**src/rtl/seg7_scan_decoder.sv**
```systemverilog
// seg7_scan_decoder: recovers hex digits from a multiplexed active-high
// 4-digit seven-segment bus and presents complete frames over valid/ready.
// Optional feature macro: SEG7_DEC_BLANK_EN (all-off digit decodes as blank
// instead of an error; frame_blank is tied low when undefined).
module seg7_scan_decoder #(
  parameter int unsigned STABLE_CYCLES = 4
) (
  input  logic        clock,
  input  logic        reset,
  input  logic [6:0]  seg_in,
  input  logic [3:0]  dig_sel,
  output logic [15:0] frame_data,
  output logic [3:0]  frame_err,
  output logic [3:0]  frame_blank,
  output logic        out_valid,
  input  logic        out_ready,
  output logic        overrun
);

  localparam logic [7:0] STABLE_CNT  = 8'(STABLE_CYCLES);
  localparam logic [7:0] SAMPLE_PREV = 8'(STABLE_CYCLES - 1);

  typedef enum logic {COLLECT, PRESENT} state_e;

  logic [6:0]  seg_q;
  logic [3:0]  sel_q;
  logic [7:0]  cnt_q, cnt_d;
  logic        sel_onehot;
  logic        stable;
  logic        sample;

  logic [3:0]  dec_nib;
  logic        dec_err;

  logic [3:0]  cap_q;
  logic [15:0] work_data_q;
  logic [3:0]  work_err_q;
  logic        complete;

  state_e      state_q;

`ifdef SEG7_DEC_BLANK_EN
  logic        dec_blank;
  logic [3:0]  work_blank_q;
  logic [3:0]  frame_blank_q;
  assign frame_blank = frame_blank_q;
`else
  assign frame_blank = 4'b0000;
`endif

  // Register the segment bus and digit selects once.
  always_ff @(posedge clock) begin
    if (reset) begin
      seg_q <= 7'd0;
      sel_q <= 4'd0;
    end else begin
      seg_q <= seg_in;
      sel_q <= dig_sel;
    end
  end

  // Stability qualification: the incoming value becomes the registered pair
  // on this edge, so comparing against the current register detects a change
  // of the registered pair one cycle early enough to meet the sample timing.
  always_comb begin
    sel_onehot = (dig_sel != 4'd0) && ((dig_sel & (dig_sel - 4'd1)) == 4'd0);
    stable     = (seg_in == seg_q) && (dig_sel == sel_q) && sel_onehot;
    cnt_d      = 8'd0;
    if (stable) begin
      cnt_d = (cnt_q == STABLE_CNT) ? cnt_q : cnt_q + 8'd1;
    end
    sample     = stable && (cnt_q == SAMPLE_PREV);
  end

  // Stability counter, saturating at STABLE_CYCLES.
  always_ff @(posedge clock) begin
    if (reset) cnt_q <= 8'd0;
    else       cnt_q <= cnt_d;
  end

  // Segment pattern (g..a) back to a nibble.
  always_comb begin
    dec_nib = 4'h0;
    dec_err = 1'b0;
`ifdef SEG7_DEC_BLANK_EN
    dec_blank = 1'b0;
`endif
    case (seg_q)
      7'b0111111: dec_nib = 4'h0;
      7'b0000110: dec_nib = 4'h1;
      7'b1011011: dec_nib = 4'h2;
      7'b1001111: dec_nib = 4'h3;
      7'b1100110: dec_nib = 4'h4;
      7'b1101101: dec_nib = 4'h5;
      7'b1111101: dec_nib = 4'h6;
      7'b0000111: dec_nib = 4'h7;
      7'b1111111: dec_nib = 4'h8;
      7'b1101111: dec_nib = 4'h9;
      7'b1110111: dec_nib = 4'hA;
      7'b1111100: dec_nib = 4'hB;
      7'b1011000: dec_nib = 4'hC;
      7'b1011110: dec_nib = 4'hD;
      7'b1111001: dec_nib = 4'hE;
      7'b1110001: dec_nib = 4'hF;
`ifdef SEG7_DEC_BLANK_EN
      7'b0000000: dec_blank = 1'b1;
`endif
      default:    dec_err = 1'b1;
    endcase
  end

  assign complete = &cap_q;

  // Working frame: each sample overwrites its digit; a completed frame is
  // consumed (loaded or dropped) by clearing the captured bits.
  always_ff @(posedge clock) begin
    if (reset) begin
      cap_q       <= 4'd0;
      work_data_q <= 16'd0;
      work_err_q  <= 4'd0;
`ifdef SEG7_DEC_BLANK_EN
      work_blank_q <= 4'd0;
`endif
    end else begin
      cap_q <= (complete ? 4'd0 : cap_q) | (sample ? sel_q : 4'd0);
      for (int i = 0; i < 4; i++) begin
        if (sample && sel_q[i]) begin
          work_data_q[4*i +: 4] <= dec_nib;
          work_err_q[i]         <= dec_err;
`ifdef SEG7_DEC_BLANK_EN
          work_blank_q[i]       <= dec_blank;
`endif
        end
      end
    end
  end

  // Output FSM: load completed frames, hold them until accepted, flag drops.
  always_ff @(posedge clock) begin
    if (reset) begin
      state_q    <= COLLECT;
      out_valid  <= 1'b0;
      frame_data <= 16'd0;
      frame_err  <= 4'd0;
      overrun    <= 1'b0;
`ifdef SEG7_DEC_BLANK_EN
      frame_blank_q <= 4'd0;
`endif
    end else begin
      case (state_q)
        COLLECT: begin
          if (complete) begin
            frame_data <= work_data_q;
            frame_err  <= work_err_q;
`ifdef SEG7_DEC_BLANK_EN
            frame_blank_q <= work_blank_q;
`endif
            out_valid  <= 1'b1;
            state_q    <= PRESENT;
          end
        end
        PRESENT: begin
          if (complete && out_ready) begin
            frame_data <= work_data_q;
            frame_err  <= work_err_q;
`ifdef SEG7_DEC_BLANK_EN
            frame_blank_q <= work_blank_q;
`endif
            out_valid  <= 1'b1;
          end else if (complete) begin
            overrun    <= 1'b1;
          end else if (out_ready) begin
            out_valid  <= 1'b0;
            state_q    <= COLLECT;
          end
        end
        default: begin
          state_q   <= COLLECT;
          out_valid <= 1'b0;
        end
      endcase
    end
  end

endmodule
```
**config.mk**
```make
export PLATFORM = asap7
export DESIGN_NAME = seg7_scan_decoder
export DESIGN_NICKNAME = d
export VERILOG_FILES = /design/src/rtl/seg7_scan_decoder.sv
export SDC_FILE = /design/constraint.sdc
export NUM_CORES = 1
export LEC_CHECK = 0
export BUFFER_PORTS_ARGS = -buffer_cell BUFx3_ASAP7_75t_R
export CORE_MARGIN = 2
export CORE_UTILIZATION = 55
export CORNER = WC
export DETAILED_ROUTE_END_ITERATION = 12
export PLACE_DENSITY = 0.77
export SLEW_MARGIN = 20
export SYNTH_ARGS = -nofsm -noshare
export SYNTH_HDL_FRONTEND = slang
export SYNTH_SLANG_ARGS = --single-unit
```
**constraint.sdc**
```tcl
# times in ps, capacitances in fF
create_clock -name clock -period 760 [get_ports clock]
set_input_delay 76 -clock clock [delete_from_list [all_inputs] [get_ports clock]]
set_output_delay 76 -clock clock [all_outputs]
set_load 0.5 [all_outputs]
```
# --- Word level (Yosys, flattened, before mapping) ---
# Cells that the tools add are included.
# Widths: inputs -> output; s select.
totals:
  ff_bits: 66
  input_bits: 14
  out_inout_bits: 26
  word_cells: 85
op_classes:
  addsub: 2
  eq_ne: 24
  muxes: 20
  bitwise: 5
  n_reduce_logical: 17
ops:
  columns: ["operator", "count"]
  rows:
  - ["$eq 7x7->1 const B", 13]
  - ["$pmux 4 s15", 1]
  - ["$mux 16", 2]
  - ["$pmux 16 s2", 1]
  - ["$mux 4", 4]
  - ["$reduce_or 16->1", 1]
  - ["$eq 7x3->1 const B", 2]
  - ["$logic_and 1x1->1", 9]
  - ["$mux 1", 9]
  - ["$add 8x1->8 const B", 1]
  - ["$eq 8x2->1 const B", 1]
  - ["$eq 8x3->1 const B", 1]
  - ["$pmux 4 s2", 1]
  - ["$eq 7x6->1 const B", 1]
  - ["$eq 7x7->1", 1]
  - ["$ne 3x2->1 const B", 2]
  - ["$reduce_and 6->1", 1]
  - ["$and 4x4->4", 1]
  - ["$eq 4x4->1", 1]
  - ["$logic_not 4->1", 1]
  - ["$or 4x4->4", 1]
  - ["$pmux 1 s2", 2]
  - ["$reduce_and 4->1", 1]
  - ["$reduce_bool 4->1", 1]
  - ["7 further kinds", 9]

# --- Longest topological paths before layout ---
# Gate-level depths: netlist of run 1.
logic_depth:
  word_depth: 8
  ltp_mapped: 8
  ltp_nobuf: 6

# --- Worst setup path after synthesis of run 1 ---
# OpenSTA, ideal clock, no wires.
synth_timing:
  path_kind: "register to register"
  start: "reg seg_q[3]"
  end: "reg cap_q[3]"
  setup_ps: 30.0
  t_arrival_ps: 425.2
  t_required_ps: 730.0
  path_slack_ps: 304.8
  path_stages_with_launch: 8
  n_path_buf: 1
  synth_period_minus_slack_ps: 455.2
  cell_sequence: "DFFHQNx1 -> XNOR2x2 -> OR4x1 -> OR4x2 -> OR3x1 -> BUFx6f -> OA21x2 -> NOR2x2"
synth_via:
  elab_chain_len: 6
synth_rtl:
  columns: ["item", "line", "source"]
  rows:
  - ["from (decl)", "25", "logic [6:0] seg_q;"]
  - ["from (signal assigned)", "57", "seg_q <= seg_in;"]
  - ["$eq 7x7->1", "67", "stable = (seg_in == seg_q) && (dig_sel == sel_q) && sel_onehot;"]
  - ["$logic_and 1x1->1 (2 in a row)", "67", null]
  - ["$logic_and 1x1->1", "72", "sample = stable && (cnt_q == SAMPLE_PREV);"]
  - ["$mux 4", "125", "cap_q <= (complete ? 4'd0 : cap_q) | (sample ? sel_q : 4'd0);"]
  - ["$or 4x4->4", "125", null]
  - ["to (signal assigned)", "125", null]
  - ["to (decl)", "35", "logic [3:0] cap_q;"]
# No other way between the ends.
# A chain may end at the register's enable or synchronous reset.

# --- Worst setup path in the final report of run 1 ---
layout_timing:
  start: "reg seg_q[1]"
  end: "reg cap_q[0]"
# The elaborated chain is that of the path after synthesis.

==> results of run 1 <==
[worst max-delay path, stage by stage, from the launching register on]
cell	delay, ps
DFFHQNx1	153
XNOR2x2	81
OR4x1	52
OR4x2	87
OR3x1	98
OA21x2	54
NOR2x2	15
[flip-flops by register name, summed over array words and instances, names as in the netlist]
signal       count
cap_q            4
overrun          1
frame_err        4
cnt_q            8
work_err_q       4
seg_q            7
work_data_q     16
sel_q            4
state_q          1
frame_data      16
out_valid        1
[worst paths after layout]
check | from | endpoint | slack [ps] | depth (start not counted)
setup / recovery | seg_q[1] | cap_q[0] | 195 | 6
hold / removal | seg_in[4] | seg_q[4] | 9 | 2
setup reg to reg | seg_q[1] | cap_q[0] | 195 | 6
hold reg to reg | overrun | overrun | 79 | 1
[power groups by stage]
stage                     clock network, W    logic, W  registers, W
after global routing             0.0000599  0.00000992     0.0000825
after floorplan                          0  0.00000834     0.0000850
final                            0.0000566  0.00000943     0.0000824
after CTS                        0.0000571  0.00000915     0.0000824
after detailed placement                 0  0.00000913     0.0000859
after global placement                   0  0.00000904     0.0000859
[final cells by class]
type                    count  area share
repair buffers             41      0.0682
well taps                  66      0.0375
clock buffers              15      0.0327
tie cells                   4     0.00341
inverters                  37      0.0315
multi-input cells         224       0.452
flip-flops and latches     66       0.375
[placed cells by master (no fill, tap or decap)]
master    instances
OR2x2            10
DFFHQNx1         66
INVx1            37
NOR2x1           25
BUFx10            1
AO21x1           10
BUFx4f            2
BUFx2            17
AND2x2           18
OA21x2            8
OR3x1            11
OR4x2             1
AO32x1            1
XOR2x2            3
NAND3x1           1
XNOR2x1           3
OR2x4             1
OR5x1             2
NOR3x1            2
BUFx3            35
AOI21x1           1
OR4x1            11
OAI21x1          17
XNOR2x2           6
AND3x1           12
OA211x2          23
AOI211x1          4
NOR2x2            5
AO22x1            1
AND4x1            3
BUFx24            1
OAI22x1           1
AND5x1            1
NAND2x1          42
TIELOx1           4
OR3x2             1
[synthesized netlist by cell type]
master / instances / area, sq um
OAI22x1: 1 / 0.146
OR2x4: 1 / 0.117
NOR3x1: 2 / 0.321
OR3x1: 11 / 0.962
OAI21x1: 17 / 1.98
NAND2x1: 42 / 3.67
NOR2x2: 5 / 0.729
NOR2x1: 25 / 2.19
XNOR2x1: 3 / 0.525
OR4x2: 1 / 0.117
AO22x1: 1 / 0.131
OR3x2: 1 / 0.102
BUFx6f: 5 / 0.729
XNOR2x2: 6 / 0.962
TIELOx1: 1 / 0.0437
BUFx3: 1 / 0.0875
OR5x1: 2 / 0.233
OR4x1: 11 / 1.12
XOR2x2: 3 / 0.481
AOI21x1: 1 / 0.117
AOI211x1: 4 / 0.700
OA211x2: 23 / 2.68
INVx1: 37 / 1.62
BUFx2: 38 / 2.77
OA21x2: 8 / 0.816
AO21x1: 10 / 0.875
AO32x1: 1 / 0.117
AND5x1: 1 / 0.117
DFFHQNx1: 66 / 19.2
OR2x2: 10 / 0.875
NAND3x1: 1 / 0.160
AND4x1: 3 / 0.306
AND2x2: 18 / 1.57
AND3x1: 12 / 1.05
[kinds of logic after synthesis]
family	count (synthesis)	synth area share
AO/OA/AOI/OAI	66	0.159
flip-flops	66	0.404
XOR/XNOR	12	0.0413
AND/OR/NAND/NOR	146	0.286
other	1	0.000917
buffers and inverters	81	0.109
[per-stage QoR]
stage	instances	instance area, sq um
6_report	453	51.3
5_1_grt	453	51.3
4_1_cts	449	51.0
3_5_place_dp	434	49.4
3_3_place_gp	434	49.4
2_1_floorplan	375	47.8
[metal layers]
layer | routed length [microns] | part of all wire | GRT usage
M6 | 0 | 0 | 0
M4 | 58 | 0.081 | 0.0224
M5 | 20 | 0.028 | 0.0195
M7 | 0 | 0 | 0
M2 | 305 | 0.42 | 0.108
M3 | 335 | 0.47 | 0.0943
==> run_results.csv, run 1 <==
group,metric,value,unit
outcome,outcome,"complete, no violations",
synthesis,synth_area,47.7,sq um
cts,h-tree-depth,3,
setup_path,required,830,ps
global_routing,grt_pass1_vias,2638,
cts,ctsResizeCount,0,
placement,dp_hpwl,545,microns
synthesis,synth-seq-cells,66,
cts,cts_sinks,66,
setup_path,start_kind,"register",
sta,fin_skew,7.19,ps
sta,hold_viol,0,
sta,max_freq,1.77,GHz
flow_run,cap_violations,0,
power,leakage,676,nW
placement,preCtsSetupSlack,206,ps
detailed_routing,route.detailed.drc,0,
final_layout,area_delta_synth_final,7.64,%
setup_path,worstSetupPathType,"reg -> reg",
detailed_routing,routed-via-count,2895,
final_layout,final_layout_size_suffix_gt1_frac,0.341,
power,intPower,0.000115,W
global_routing,overflow,0,
sta,period_minus_slack,565,ps
sta,tns,0,ps
final_layout,fin_nets,397,
power,power_density,2890,mW/mm^2
power,switching_power,0.0000328,W
cts,clk_latency,93,ps
synthesis,avgSynthCellArea,0.128,sq um
power,ir_drop,0.845,mV
die,die_h,13.3,microns
power,p_total,0.000148,W
setup_path,end_kind,"register",
final_layout,utilization,0.624,
die,initial_core_util,0.579,
placement,gp_congestion,0.543,
synthesis,ys_warn_count,1,
cts,clk_pin_slew_worst_paths,48,ps
final_layout,antenna_cells,0,
sta,setup_ws,195,ps
power,combPwrFrac,0.064,
detailed_routing,drt_iter0_drc,66,
sta,tightest_slew,204,ps
detailed_routing,avgRoutedWirePerCell,1.59,microns
die,pin_count,40,
sta,finalSetupViolCount,0,
sta,rsz0062_at_grt,"no",
sta,maxSlewViolCount,0,
sta,hold_slack,8.62,ps
sta,fin_crit_sh,0.743,
synthesis,synth_cell_types,34,
detailed_routing,routed_wl,720,microns
global_routing,grt_usage,0.0499,
final_layout,multi_input_area,23.2,sq um
synthesis,seq_area_frac_synth,0.404,
power,power_frac_clock,0.381,
cts,postCtsHoldBufs,0,
die,rows,33,
global_routing,grt_max_degree,33,
detailed_routing,final_antenna_net_count,0,
cts,cts_tree,"done",
setup_path,critPathMaxFanout,14,
final_layout,seq_area,19.2,sq um
cts,cts_setup_buffers,0,
power,seqPwrFrac,0.555,
cts,clock_path_buffers,2,
worst_hold_path,holdCritPathClass,"in -> reg",
detailed_routing,firstDrtPassIters,3,
final_layout,fillers,444,
setup_path,critical_path_arrival,635,ps
global_routing,grt_pass1_wl,1190,microns
cts,numCtsBuffers,9,
power,switching_share,0.221,
detailed_routing,vias_per_cell,6.39,
placement,io_buffers,35,
sta,worst_slew_margin_rel,0.363,
cts,root_buffer,"BUFx2",
die,dieArea,177,sq um
die,fp.dieW,13.3,microns
synthesis,syn_inst,372,
die,fp.coreArea,82.3,sq um
Note: power is estimated with default switching activity, not from simulation.
==> inputs of run 2 (changes only) <==
- clock period: 760 -> 540 ps (I/O delays scaled with it)
==> run_results.csv, run 2 (synthesis gave the netlist of run 1 again) <==
group,metric,value,unit
detailed_routing,drt_iter0_drc,121,
power,intPower,0.000165,W
die,rows,33,
detailed_routing,final_antenna_net_count,0,
setup_path,critPathMaxFanout,8,
placement,io_buffers,35,
worst_hold_path,hold_path_depth,4,
sta,setup_ws,54.8,ps
setup_path,required,631,ps
sta,finalSetupViolCount,0,
detailed_routing,route.detailed.drc,0,
sta,tns,0,ps
setup_path,start_kind,"register",
detailed_routing,avgRoutedWirePerCell,1.57,microns
setup_path,cpPeakStageDelay,107,ps
setup_path,critical_path.top_delay_family,"simple AND/OR/NAND/NOR gates",
global_routing,grt_pass1_wl,1270,microns
setup_path,rrSetupSlack,55,ps
detailed_routing,routed_wl,741,microns
final_layout,final_layout_size_suffix_gt1_frac,0.370,
final_layout,antenna_cells,0,
final_layout,reg_top3,"frame_data x16, work_data_q x16, cnt_q x8",
power,switching_power,0.0000468,W
worst_hold_path,min_to,"overrun",
sta,hold_viol,0,
setup_path,crit_path_cell_trace,"XNOR2x2, OR4x1, OR4x2, OR3x1, BUFx2, NAND2x1, OAI21x1",
die,fp.dieW,13.3,microns
detailed_routing,routed-via-count,2919,
global_routing,grt_pass1_vias,2831,
setup_path,rr_worst_depth,7,
final_layout,layout_commonest_cell,"DFFHQNx1",
final_layout,seq_area,19.2,sq um
sta,worst_slew_margin_rel,0.645,
setup_path,r2r-start,"seg_q[3]",
setup_path,slowest_stage,"DFFHQNx1",
cts,cts_setup_buffers,0,
power,ir_drop,1.94,mV
final_layout,layout_common_cells,"DFFHQNx1, NAND2x1, INVx1",
sta,maxSlewViolCount,0,
final_layout,multi_input_area,23.2,sq um
sta,fin_crit_sh,0.898,
cts,h-tree-depth,3,
setup_path,critical_path_arrival,576,ps
die,die_h,13.3,microns
power,combPwrFrac,0.075,
detailed_routing,vias_per_cell,6.20,
cts,ctsResizeCount,0,
cts,numCtsBuffers,9,
cts,cts_tree,"done",
die,initial_core_util,0.579,
setup_path,worstSetupPathType,"reg -> reg",
placement,dp_hpwl,560,microns
setup_path,crit_start,"seg_q[3]",
sta,tightest_slew,113,ps
final_layout,fin_nets,416,
die,fp.coreArea,82.3,sq um
setup_path,end_kind,"register",
power,power_density,4010,mW/mm^2
power,leakage,710,nW
power,seqPwrFrac,0.541,
detailed_routing,firstDrtPassIters,3,
cts,postCtsHoldBufs,11,
final_layout,area_delta_synth_final,11.4,%
placement,preCtsSetupSlack,64.0,ps
final_layout,fillers,462,
global_routing,overflow,0,
die,pin_count,40,
sta,fin_skew,7.75,ps
worst_hold_path,holdCritPathClass,"in -> reg",
sta,max_freq,2.06,GHz
cts,clock_path_buffers,2,
cts,cts_sinks,66,
cts,clk_pin_slew_worst_paths,46,ps
outcome,outcome,"complete, no violations",
worst_hold_path,worstHoldStart,"out_ready",
final_layout,utilization,0.646,
global_routing,grt_max_degree,41,
sta,period_minus_slack,485,ps
power,switching_share,0.220,
die,dieArea,177,sq um
setup_path,cp_num_buf_inv,1,
cts,root_buffer,"BUFx2",
sta,rsz0062_at_grt,"no",
flow_run,cap_violations,0,
power,power_frac_clock,0.384,
cts,clk_latency,94,ps
global_routing,grt_usage,0.0530,
placement,gp_congestion,0.557,
setup_path,r2r_end,"work_data_q[1]",
run 2: worst max path at each step:
stage / end / cells past startpoint
floorplan: cap_q[3] / 7
global placement: work_data_q[2] / 7
detailed placement: work_data_q[1] / 7
CTS: work_data_q[1] / 7
global route: work_data_q[8] / 7
finish: work_data_q[1] / 7
run 2: final cells by class:
type | count | area share
Timing Repair Buffer | 60 | 0.0994
Inverter | 37 | 0.0305
Clock buffer | 14 | 0.0318
Multi-Input combinational cell | 224 | 0.436
Tap cell | 66 | 0.0362
Tie cell | 4 | 0.00329
Sequential cell | 66 | 0.362
run 2: worst register-to-register path: stages (launching register included):
cell and delay, ps:
DFFHQNx1 107, XNOR2x2 66, OR4x1 58, OR4x2 86
OR3x1 58, BUFx2 54, NAND2x1 35, OAI21x1 20
run 2: per-stage QoR:
stage                     hold slack (ps)  total power, W  area [sq um]  cells
final                                3.40        0.000213          53.1    471
after global routing              0.00196        0.000218          53.1    471
after CTS                           0.734        0.000212          52.5    467
after detailed placement             79.0        0.000134          50.0    442
after global placement               78.1        0.000134          50.0    442
after floorplan                      64.9        0.000131          47.8    375
run 2: power groups by stage:
stage                     registers (W)  clock network [W]   logic, W
after detailed placement       0.000120                  0  0.0000138
final                          0.000115          0.0000817  0.0000160
after CTS                      0.000115          0.0000820  0.0000149
after floorplan                0.000120                  0  0.0000115
after global routing           0.000115          0.0000858  0.0000168
after global placement         0.000120                  0  0.0000137
run 2: routing by layer:
layer | global-route usage | wire (microns) | share of wire | vias to the layer above
M1 | - | - | - | 1252
M2 | 0.110 | 296 | 0.40 | 1512
M3 | 0.104 | 358 | 0.48 | 125
M4 | 0.0222 | 62 | 0.084 | 28
M5 | 0.0225 | 24 | 0.032 | 2
M6 | 0 | 0 | 0 | 0
M7 | 0 | 0 | 0 | -
